[src/rtl/uart_tx_arbiter_pkg.sv]
// Shared types and constants for the UART TX arbiter slice (package uart_pkg).
package uart_pkg;

   typedef enum logic [1:0] {
      IDLE       = 2'd0,
      LAUNCH     = 2'd1,
      WAIT_START = 2'd2,
      WAIT_DONE  = 2'd3
   } uart_arb_state_t;

   localparam int UART_DATA_W       = 8;
   localparam int UART_BUSY_TIMEOUT = 16;

endpackage

[src/rtl/uart_tx_arbiter_if.sv]
// Requester-side bundle of the UART TX arbiter: per-requester request/byte in,
// one-hot ack and last grant index out.
interface uart_tx_arbiter_if
   import uart_pkg::*;
#(
   parameter int NUM_REQ = 4,
   parameter int DATA_W  = UART_DATA_W
);

   localparam int ID_W = $clog2(NUM_REQ);

   logic [NUM_REQ-1:0]        req;
   logic [NUM_REQ*DATA_W-1:0] req_data;
   logic [NUM_REQ-1:0]        ack;
   logic [ID_W-1:0]           grant_id;

   modport master (
      output req,
      output req_data,
      input  ack,
      input  grant_id
   );

   modport slave (
      input  req,
      input  req_data,
      output ack,
      output grant_id
   );

endinterface

[src/rtl/uart_tx_arbiter_rr_pick.sv]
// Combinational round-robin picker (module uart_rr_pick): first set request
// bit strictly after ptr, wrapping modulo NUM_REQ.
module uart_rr_pick
   import uart_pkg::*;
#(
   parameter int NUM_REQ = 4,
   parameter int ID_W    = $clog2(NUM_REQ)
) (
   input  logic [NUM_REQ-1:0] req,
   input  logic [ID_W-1:0]    ptr,
   output logic               valid,
   output logic [ID_W-1:0]    idx
);

   // Scan ptr+1 .. ptr+NUM_REQ; the first hit wins, ptr itself is checked last
   always_comb begin
      int unsigned cand;
      logic [ID_W-1:0] cand_idx;
      cand     = 0;
      cand_idx = '0;
      valid    = 1'b0;
      idx      = '0;
      for (int unsigned i = 1; i <= NUM_REQ; i++) begin
         cand     = (32'(ptr) + i) % 32'(NUM_REQ);
         cand_idx = ID_W'(cand);
         if (!valid && req[cand_idx]) begin
            valid = 1'b1;
            idx   = cand_idx;
         end
      end
   end

endmodule

[src/rtl/uart_tx_arbiter.sv]
// Round-robin arbiter sharing one UART transmitter between NUM_REQ byte
// sources. Optional busy-rise watchdog enabled by macro UART_ARB_TIMEOUT_EN.
module uart_tx_arbiter
   import uart_pkg::*;
#(
   parameter int NUM_REQ      = 4,
   parameter int DATA_W       = UART_DATA_W,
   parameter int BUSY_TIMEOUT = UART_BUSY_TIMEOUT
) (
   input  logic              clk,
   input  logic              rst,
   uart_tx_arbiter_if.slave  bus,
   output logic              active,
   output logic [DATA_W-1:0] uart_tx_data,
   output logic              uart_tx_wr_en,
   input  logic              uart_tx_busy
`ifdef UART_ARB_TIMEOUT_EN
   ,
   output logic              timeout_err,
   input  logic              err_clr
`endif
);

   localparam int ID_W = $clog2(NUM_REQ);

   if (NUM_REQ < 2 || NUM_REQ > 16) begin : g_bad_num_req
      $error("uart_tx_arbiter: NUM_REQ must be 2..16");
   end
   if (BUSY_TIMEOUT < 2) begin : g_bad_timeout
      $error("uart_tx_arbiter: BUSY_TIMEOUT must be at least 2");
   end

   uart_arb_state_t    state;
   logic [ID_W-1:0]    ptr;
   logic [ID_W-1:0]    grant_id_q;
   logic [NUM_REQ-1:0] ack_q;
   logic               pick_valid;
   logic [ID_W-1:0]    pick_idx;

`ifdef UART_ARB_TIMEOUT_EN
   localparam int TW = $clog2(BUSY_TIMEOUT + 1);
   logic [TW-1:0] tcnt;
`endif

   uart_rr_pick #(
      .NUM_REQ (NUM_REQ),
      .ID_W    (ID_W)
   ) u_pick (
      .req   (bus.req),
      .ptr   (ptr),
      .valid (pick_valid),
      .idx   (pick_idx)
   );

   assign bus.ack      = ack_q;
   assign bus.grant_id = grant_id_q;

   // Arbitration FSM: pick and latch, one-cycle launch, then follow busy through a frame
   always_ff @(posedge clk) begin
      if (rst) begin
         state         <= IDLE;
         ptr           <= ID_W'(NUM_REQ - 1);
         ack_q         <= '0;
         grant_id_q    <= '0;
         uart_tx_data  <= '0;
         uart_tx_wr_en <= 1'b0;
         active        <= 1'b0;
`ifdef UART_ARB_TIMEOUT_EN
         tcnt          <= '0;
         timeout_err   <= 1'b0;
`endif
      end else begin
         ack_q         <= '0;
         uart_tx_wr_en <= 1'b0;
`ifdef UART_ARB_TIMEOUT_EN
         // Placed before the FSM so a same-cycle timeout set overrides the clear
         if (err_clr) timeout_err <= 1'b0;
`endif
         case (state)
            IDLE: begin
               if (pick_valid && !uart_tx_busy) begin
                  // ack/wr_en are registered here so they appear in the LAUNCH cycle
                  uart_tx_data  <= bus.req_data[pick_idx*DATA_W +: DATA_W];
                  grant_id_q    <= pick_idx;
                  ack_q         <= NUM_REQ'(1) << pick_idx;
                  uart_tx_wr_en <= 1'b1;
                  active        <= 1'b1;
                  state         <= LAUNCH;
               end
            end
            LAUNCH: begin
               ptr   <= grant_id_q;
               state <= WAIT_START;
`ifdef UART_ARB_TIMEOUT_EN
               tcnt  <= TW'(1);
`endif
            end
            WAIT_START: begin
               if (uart_tx_busy) begin
                  state <= WAIT_DONE;
               end
`ifdef UART_ARB_TIMEOUT_EN
               else if (tcnt >= TW'(BUSY_TIMEOUT - 1)) begin
                  timeout_err <= 1'b1;
                  active      <= 1'b0;
                  state       <= IDLE;
               end else begin
                  tcnt <= tcnt + 1'b1;
               end
`endif
            end
            WAIT_DONE: begin
               if (!uart_tx_busy) begin
                  active <= 1'b0;
                  state  <= IDLE;
               end
            end
            default: begin
               active <= 1'b0;
               state  <= IDLE;
            end
         endcase
      end
   end

endmodule

[src/flat_wrapper.sv]
// flat-port wrapper written by rule: the top's interface ports become plain ports
module uart_tx_arbiter_flat import uart_pkg::*;
#(
   parameter int NUM_REQ      = 4,
   parameter int DATA_W       = UART_DATA_W,
   parameter int BUSY_TIMEOUT = UART_BUSY_TIMEOUT
)
  (clk, rst, active, uart_tx_data, uart_tx_wr_en, uart_tx_busy, bus_req, bus_req_data, bus_ack, bus_grant_id);
  uart_tx_arbiter_if #(.NUM_REQ(NUM_REQ), .DATA_W(DATA_W)) bus_i ();
  input  logic clk;
  input  logic rst;
  output logic active;
  output logic [DATA_W-1:0] uart_tx_data;
  output logic uart_tx_wr_en;
  input  logic uart_tx_busy;
  input wire logic [$bits(bus_i.req)-1:0] bus_req;
  input wire logic [$bits(bus_i.req_data)-1:0] bus_req_data;
  output wire logic [$bits(bus_i.ack)-1:0] bus_ack;
  output wire logic [$bits(bus_i.grant_id)-1:0] bus_grant_id;
  assign bus_i.req = bus_req;
  assign bus_i.req_data = bus_req_data;
  assign bus_ack = bus_i.ack;
  assign bus_grant_id = bus_i.grant_id;
  uart_tx_arbiter #(.NUM_REQ(NUM_REQ), .DATA_W(DATA_W), .BUSY_TIMEOUT(BUSY_TIMEOUT)) u_core (.clk(clk), .rst(rst), .bus(bus_i), .active(active), .uart_tx_data(uart_tx_data), .uart_tx_wr_en(uart_tx_wr_en), .uart_tx_busy(uart_tx_busy));
endmodule
[config.mk]
export PLATFORM = asap7
export DESIGN_NAME = uart_tx_arbiter_flat
export DESIGN_NICKNAME = d
export VERILOG_FILES = /design/src/rtl/uart_tx_arbiter_pkg.sv /design/src/rtl/uart_tx_arbiter_if.sv /design/src/rtl/uart_tx_arbiter_rr_pick.sv /design/src/rtl/uart_tx_arbiter.sv /design/src/flat_wrapper.sv
export SDC_FILE = /design/constraint.sdc
export NUM_CORES = 1
export LEC_CHECK = 0
export BUFFER_PORTS_ARGS = -buffer_cell BUFx2_ASAP7_75t_R
export CAP_MARGIN = 20
export CELL_PAD_IN_SITES_DETAIL_PLACEMENT = 1
export CELL_PAD_IN_SITES_GLOBAL_PLACEMENT = 1
export CORE_UTILIZATION = 43
export CORNER = TC
export CTS_BUF_LIST = BUFx4_ASAP7_75t_R
export DETAILED_ROUTE_END_ITERATION = 10
export PLACE_DENSITY = 0.95
export SYNTH_ARGS = -nofsm -noshare
export SYNTH_HDL_FRONTEND = slang
export SYNTH_SLANG_ARGS = --single-unit
[constraint.sdc]
# times in ps, capacitances in fF
create_clock -name clk -period 465 [get_ports clk]
set_input_delay 93 -clock clk [delete_from_list [all_inputs] [get_ports clk]]
set_output_delay 93 -clock clk [all_outputs]
set_load 1 [all_outputs]
==> flow_summary.toml, run 1 <==
[critical_path]
cp_slowest_stage_delay_ps = 90
worstSetupPathType = "reg2reg"
crit_chain = "OA211x2 > OAI21x1 > AO21x1 > AO221x1"
reg2reg_depth = 4
worstSetupPathDepth = 4
critPathBufInv = 0
cp_max_fo = 17
cpLargestDelayFamily = "compound AO/OA/AOI/OAI gates"
required_ps = 505
worst_ep_arrival_time_ps = 340
critPathLaunchType = "flip-flop"
cp_slowest_cell = "DFFHQNx1"
cp-end-kind = "flip-flop"

[cts]
cts_root_buf = "BUFx4"
h-tree-depth = 1
insertion_delay_ps = 52
clk_pin_slew_worst_paths_ps = 23
postCtsHoldBufs = 0
cts_buffers = 3
numClockSinks = 20
post_cts_resize_count = 0
cts_tree = "built"
clockBufferDepth = 2
postCtsSetupBuffers = 0

[floorplan]
fp.dieH_um = 8.78
start_util = 0.455
dieArea_sq_um = 77.0
design.core.area_sq_um = 43.4
pin_count = 55
core.rowCount = 24
fp.dieW_um = 8.78

[placement]
placed_cell_area_sq_um = 24.5
post-place-ws_ps = 139
portBuffers = 54
dpl.hpwl_um = 386
gp_congestion = 0.487

[timing]
rsz0062_at_grt = "false"
post-route-min-period_ps = 300
hold_viol_final = 0
skew_ps = 2.60
period_share = 0.645
maxSlewViolCount = 0
fmax_mhz = 3340
tns_ps = 0
finalSetupViolCount = 0
timing.hold.ws_ps = 62.4
maxSlewHeadroom = 0.696
timing.final.ws_setup_ps = 165
worst_pin_slew_ps = 97.4

[status]
outcome = "complete, no violations"

[global_routing]
grt_pass1_vias = 1674
grt_max_degree = 18
grtUsageTotal = 0.0763
grt_pass1_wl_um = 758
gr-total-overflow = 0

[cells_and_area]
num_antenna_cells = 0
nFillCells = 338
nNetsFinal = 246
stdcell_area_sq_um = 24.9
drive_gt1_frac = 0.510
register_area_sq_um = 5.83
multi_input_area_sq_um = 12.1
synthToLayoutAreaGrowth_pct = 25.9

[synth]
synthCells = 155
ys_seq_area_frac = 0.295
synth_nets = 194
synth.distinct_cells = 25
ys_seq_elements = 20
syn_area_sq_um = 19.7
synth.avg_cell_area_sq_um = 0.127
ys_warn_count = 1

[detailed_routing]
ant_nets = 0
drt_wl_total_um = 475
wire_per_inst_um = 1.87
drt-initial-drc-count = 66
drc_errors = 0
viasPerCell = 6.66
num_vias = 1691
drt_first_pass_iters = 3

[power_and_ir_drop]
leakage_nw = 20.0
power.density_nw_per_um2 = 5660
irDropWorstVdd_v = 0.00131

[worst_hold_path]
min_path_cells = 2
hp-class = "in2reg"

[flow_run]
maxCapViolations = 0
[cells in the mapped netlist]
| cell | instances | share of area |
|---|---|---|
| NOR2x1 | 2 | 0.0089 |
| OR3x1 | 3 | 0.013 |
| AO221x1 | 9 | 0.066 |
| AND3x1 | 12 | 0.053 |
| AND2x2 | 12 | 0.053 |
| AND3x2 | 1 | 0.0052 |
| OR2x2 | 1 | 0.0044 |
| OA211x2 | 18 | 0.11 |
| AND4x1 | 1 | 0.0052 |
| DFFHQNx1 | 20 | 0.30 |
| OR4x1 | 1 | 0.0052 |
| AO21x1 | 10 | 0.044 |
| BUFx2 | 5 | 0.018 |
| NAND2x1 | 2 | 0.0089 |
| BUFx3 | 2 | 0.0089 |
| AO22x1 | 10 | 0.066 |
| BUFx6f | 1 | 0.0074 |
| AND5x2 | 1 | 0.015 |
| OA21x2 | 4 | 0.021 |
| AOI221x1 | 1 | 0.010 |
| NOR3x1 | 1 | 0.0081 |
| OA22x2 | 1 | 0.0074 |
| OA31x2 | 8 | 0.089 |
| INVx1 | 25 | 0.055 |
| OAI21x1 | 4 | 0.024 |
[cell usage in the layout (no fill, tap or decap), types with 2 or more instances in the layout]
master    count
AO221x1       9
INVx1        25
OR3x1         3
BUFx4         3
OAI21x1       4
AND3x1       12
AND2x2       12
OA21x2        4
OA211x2      18
BUFx2        54
AO22x1       10
DFFHQNx1     20
NOR2x1        2
OA31x2        8
AO21x1       10
NAND2x1       2
[metrics by stage]
step / std cells / power (mW) / util
global placement: 250 / 0.113 / 0.564
detailed placement: 250 / 0.114 / 0.564
finish: 254 / 0.141 / 0.573
floorplan: 155 / 0.100 / -
CTS: 254 / 0.141 / 0.573
global route: 254 / 0.145 / 0.573
[layer usage]
metal / wire [um] / vias up / part of all wire / track usage
M1: - / 679 / - / -
M2: 184 / 890 / 0.39 / 0.167
M3: 217 / 92 / 0.46 / 0.148
M4: 39 / 30 / 0.082 / 0.0214
M5: 34 / 0 / 0.072 / 0.0348
M6: 0 / 0 / 0 / 0
M7: 0 / - / 0 / 0
[cell type report]
cell class	instances	share of cell area
inverter	25	0.0440
clock inverter	1	0.00293
clock buffer	3	0.0123
tap	48	0.0563
timing repair buffer	55	0.162
sequential	20	0.235
multi-input combinational	102	0.488
[path summary, 6_finish.rpt]
kind                                  to  slack [ps]                    from
hold reg to reg   u_core.bus.grant_id[0]          69  u_core.bus.grant_id[0]
setup / recovery  u_core.uart_tx_data[3]         165           u_core.ptr[1]
hold / removal             u_core.ptr[0]          62                     rst
setup reg to reg  u_core.uart_tx_data[3]         165           u_core.ptr[1]
[logic make-up (layout without fill, tap and decap cells)]
family	Yosys count	in the layout	synth area share
compound gates	65	65	0.434
simple gates	37	37	0.180
buf+inv	33	84	0.0901
flops	20	20	0.295
[power breakdown]
part	switching, mW	internal (mW)	leakage (nW)
registers	0.00377	0.0587	4.45
logic	0.0232	0.0261	15.1
clock network	0.0164	0.0126	0.435
[flip-flops by register name, summed over array words and instances, names as in the netlist]
register              flops
u_core.state              2
u_core.active             1
u_core.uart_tx_wr_en      1
u_core.ptr                2
u_core.bus.ack            4
u_core.bus.grant_id       2
u_core.uart_tx_data       8
Power figures use the tool's default switching activity.
==> run 2: changes to the inputs <==
CORE_UTILIZATION = 40   (was 43)
clock period = 300 ps   (was 465 ps; I/O delays follow)
==> flow_summary.toml, run 2 (same netlist as run 1, synthesis figures left out) <==
[timing]
hold_viol_final = 0
rsz0062_at_grt = "false"
skew_ps = 3.06
worst_pin_slew_ps = 91.8
period_share = 0.929
maxSlewViolCount = 0
post-route-min-period_ps = 279
maxSlewHeadroom = 0.713
fmax_mhz = 3590
finalSetupViolCount = 0
tns_ps = 0

[critical_path]
reg2reg_to = "u_core.uart_tx_data[3]"
crit_start = "u_core.ptr[0]"
crit_chain = "NAND2x1 > OA211x2 > OAI21x1 > AO21x1 > AO221x1"
cp_max_fo = 17
critPathLaunchType = "flip-flop"
worstSetupPathType = "reg2reg"
r2r_setup_slack_ps = 21
critPathCapture = "u_core.uart_tx_data[3]"
reg2reg_depth = 5
cp-end-kind = "flip-flop"
cpLargestDelayFamily = "compound AO/OA/AOI/OAI gates"
required_ps = 340
r2r_start = "u_core.ptr[0]"
worstSetupPathDepth = 5
cp_slowest_cell = "DFFHQNx1"
critPathBufInv = 0
worst_ep_arrival_time_ps = 319
cp_slowest_stage_delay_ps = 72

[cells_and_area]
drive_gt1_frac = 0.514
top_register = "u_core.uart_tx_data"
num_antenna_cells = 0
nFillCells = 348
synthToLayoutAreaGrowth_pct = 27.2
fin_cells = 258
layout_commonest_cell = "BUFx2"
nNetsFinal = 249
layout_common_cells = "BUFx2 (54), INVx1 (25), DFFHQNx1 (20), OA211x2 (18)"
largest_register_ffs = 8

[cts]
postCtsHoldBufs = 0
h-tree-depth = 1
clk_pin_slew_worst_paths_ps = 23
postCtsSetupBuffers = 0
cts_tree = "built"
cts_root_buf = "BUFx4"
insertion_delay_ps = 52
post_cts_resize_count = 0
clockBufferDepth = 2
cts_buffers = 3
numClockSinks = 20

[global_routing]
grt_pass1_wl_um = 766
grt_pass1_vias = 1751
grtUsageTotal = 0.0732
gr-total-overflow = 0
grt_max_degree = 18

[placement]
gp_congestion = 0.496
placed_cells = 255
portBuffers = 54
dpl.hpwl_um = 382

[detailed_routing]
viasPerCell = 6.59
wire_per_inst_um = 1.79
drt-initial-drc-count = 89
ant_nets = 0
drt_first_pass_iters = 3
wl_m2_um = 174
m4WireLength_um = 52
drt_wl_total_um = 461
drc_errors = 0
num_vias = 1699
m3_length_um = 203

[floorplan]
start_util = 0.420
core.rowCount = 25
dieArea_sq_um = 81.5
design.core.area_sq_um = 47.0
fp.dieH_um = 9.03
pin_count = 55
fp.dieW_um = 9.03

[power_and_ir_drop]
leakage_nw = 20.4
power.density_nw_per_um2 = 8610
irDropWorstVdd_v = 0.00246

[status]
outcome = "complete, no violations"

[flow_run]
maxCapViolations = 0

[worst_hold_path]
hp-class = "in2reg"
==> run 2: cell types whose count changed in the layout (fill, tap and decap cells not counted), sizes merged <==
cell  change
INV       -1
BUF       +3
==> run 2: report_power, final <==
group | switching (mW) | internal (mW) | total (mW) | leakage, nW
registers | 0.00399 | 0.0910 | 0.0950 | 4.45
logic | 0.0379 | 0.0419 | 0.0797 | 15.6
clock network | 0.0232 | 0.0183 | 0.0415 | 0.358
total | 0.0651 | 0.151 | 0.216 | 20.4
==> run 2: routing by layer <==
layer / global-route usage / vias up / part of all wire
M4: 0.0271 / 29 / 0.11
M1: - / 684 / -
M2: 0.161 / 890 / 0.38
M3: 0.140 / 96 / 0.44
M7: 0 / - / 0
M5: 0.0289 / 0 / 0.065
M6: 0 / 0 / 0
==> run 2: cell type report <==
class	instances	area, sq um	share of cell area
well taps	50	1.46	0.0581
repair buffers	58	4.29	0.171
multi-input cells	102	12.1	0.483
flip-flops and latches	20	5.83	0.232
clock buffers	3	0.306	0.0122
inverters	25	1.09	0.0436
==> run 2: worst min path at each step <==
stage	from	end	slack, ps	depth (start not counted)
floorplan	rst	u_core.ptr[0]	66	1
global placement	u_core.uart_tx_data[3]	u_core.uart_tx_data[3]	70	2
detailed placement	u_core.uart_tx_data[3]	u_core.uart_tx_data[3]	69	2
CTS	rst	u_core.ptr[0]	31	2
global route	rst	u_core.ptr[0]	30	2
finish	rst	u_core.ptr[0]	31	2
==> run 2: stage by stage <==
step	total power [mW]	setup WS (ps)	util	cell area, sq um	hold WS (ps)
4_1_cts	0.217	23.8	0.534	25.1	30.8
5_1_grt	0.223	9.23	0.534	25.1	29.9
2_1_floorplan	0.156	35.8	-	19.7	65.7
6_report	0.216	21.4	0.534	25.1	30.8
3_3_place_gp	0.177	11.8	0.527	24.8	69.7
3_5_place_dp	0.178	6.79	0.527	24.8	68.7
==> run 3: changes to the inputs <==
MAX_ROUTING_LAYER = M5   (was not set)
==> flow_summary.toml, run 3 (same netlist as run 1, synthesis figures left out) <==
[cells_and_area]
multi_input_area_sq_um = 12.1
register_area_sq_um = 5.83
nNetsFinal = 249
top_register = "u_core.uart_tx_data"
synthToLayoutAreaGrowth_pct = 27.6
layout_common_cells = "BUFx2 (54), INVx1 (25), DFFHQNx1 (20), OA211x2 (18)"
nFillCells = 361
layout_commonest_cell = "BUFx2"
largest_register_ffs = 8
drive_gt1_frac = 0.517
num_antenna_cells = 0

[power_and_ir_drop]
power.density_nw_per_um2 = 8730
leakage_nw = 20.5
irDropWorstVdd_v = 0.00170

[timing]
tns_ps = 0
fmax_mhz = 3600
period_share = 0.925
finalSetupViolCount = 0
maxSlewViolCount = 0
worst_pin_slew_ps = 90.7
skew_ps = 3.34
rsz0062_at_grt = "false"
post-route-min-period_ps = 277
timing.hold.ws_ps = 28.4
maxSlewHeadroom = 0.717
hold_viol_final = 0

[detailed_routing]
wire_per_inst_um = 1.80
ant_nets = 0
num_vias = 1698
top_layer_used = "M5"
drt_wl_total_um = 467
drc_errors = 0
m3_length_um = 225
drt_first_pass_iters = 4
viasPerCell = 6.56
m4WireLength_um = 47
drt-initial-drc-count = 45
wl_m2_um = 169

[floorplan]
dieArea_sq_um = 81.5
fp.dieH_um = 9.03
pin_count = 55
design.core.area_sq_um = 47.0
core.rowCount = 25
fp.dieW_um = 9.03
start_util = 0.420

[cts]
clk_pin_slew_worst_paths_ps = 24
post_cts_resize_count = 0
insertion_delay_ps = 53
h-tree-depth = 1
cts_buffers = 3
postCtsSetupBuffers = 0
clockBufferDepth = 2
postCtsHoldBufs = 0
cts_root_buf = "BUFx4"
cts_tree = "built"
numClockSinks = 20

[critical_path]
worst_ep_arrival_time_ps = 318
required_ps = 341
critPathLaunchType = "flip-flop"
cp-end-kind = "flip-flop"
worstSetupPathType = "reg2reg"
cp_max_fo = 17

[global_routing]
grt_pass1_wl_um = 755
grt_pass1_vias = 1763
grtUsageTotal = 0.0956
grt_max_degree = 18
gr-total-overflow = 0

[placement]
gp_congestion = 0.534
portBuffers = 54
dpl.hpwl_um = 389

[worst_hold_path]
hp-class = "in2reg"

[status]
outcome = "complete, no violations"

[flow_run]
maxCapViolations = 0
-- run 3: cell count changes in the layout (fill, tap and decap cells not counted) --
cell   change
INVx3      +1
-- run 3: where the power goes --
part           switching [mW]  internal [mW]  leakage (nW)  total, mW
Clock                  0.0256         0.0196         0.435     0.0452
Combinational          0.0378         0.0419          15.6     0.0797
Sequential            0.00402         0.0909          4.45     0.0949
-- run 3: critical path, stage by stage (launching register included) --
cell and delay [ps]:
DFFHQNx1 73, NAND2x1 21, OA211x2 61, OAI21x1 50, AO21x1 30, AO221x1 28
-- run 3: layout make-up --
type,count,area share
multi-input combinational,102,0.482
sequential,20,0.232
timing repair buffer,58,0.170
tap,50,0.0579
inverter,25,0.0434
clock buffer,3,0.0122
clock inverter,1,0.00290
-- run 3: metrics by stage --
step	instance area, sq um	setup WS [ps]	cells	power [mW]	utilization
floorplan	19.7	35.8	155	0.156	-
global placement	24.8	11.7	255	0.177	0.527
detailed placement	24.8	7.14	255	0.179	0.527
CTS	25.2	22.4	259	0.221	0.536
global route	25.2	10.7	259	0.227	0.536
finish	25.2	22.6	259	0.220	0.536
-- run 3: worst paths after layout --
path / start / to / slack, ps / depth (start not counted)
worst min register to register: u_core.bus.grant_id[0] / u_core.bus.grant_id[0] / 70 / 2
worst min-delay path: rst / u_core.ptr[0] / 28 / 2
worst max-delay path: u_core.ptr[0] / u_core.uart_tx_data[3] / 23 / 5
worst max register to register: u_core.ptr[0] / u_core.uart_tx_data[3] / 23 / 5
-- run 3: metal layers --
metal,up-vias,track usage
M1,685,-
M6,0,-
M7,-,-
M3,107,0.154
M4,29,0.0214
M2,877,0.153
M5,0,0.0267
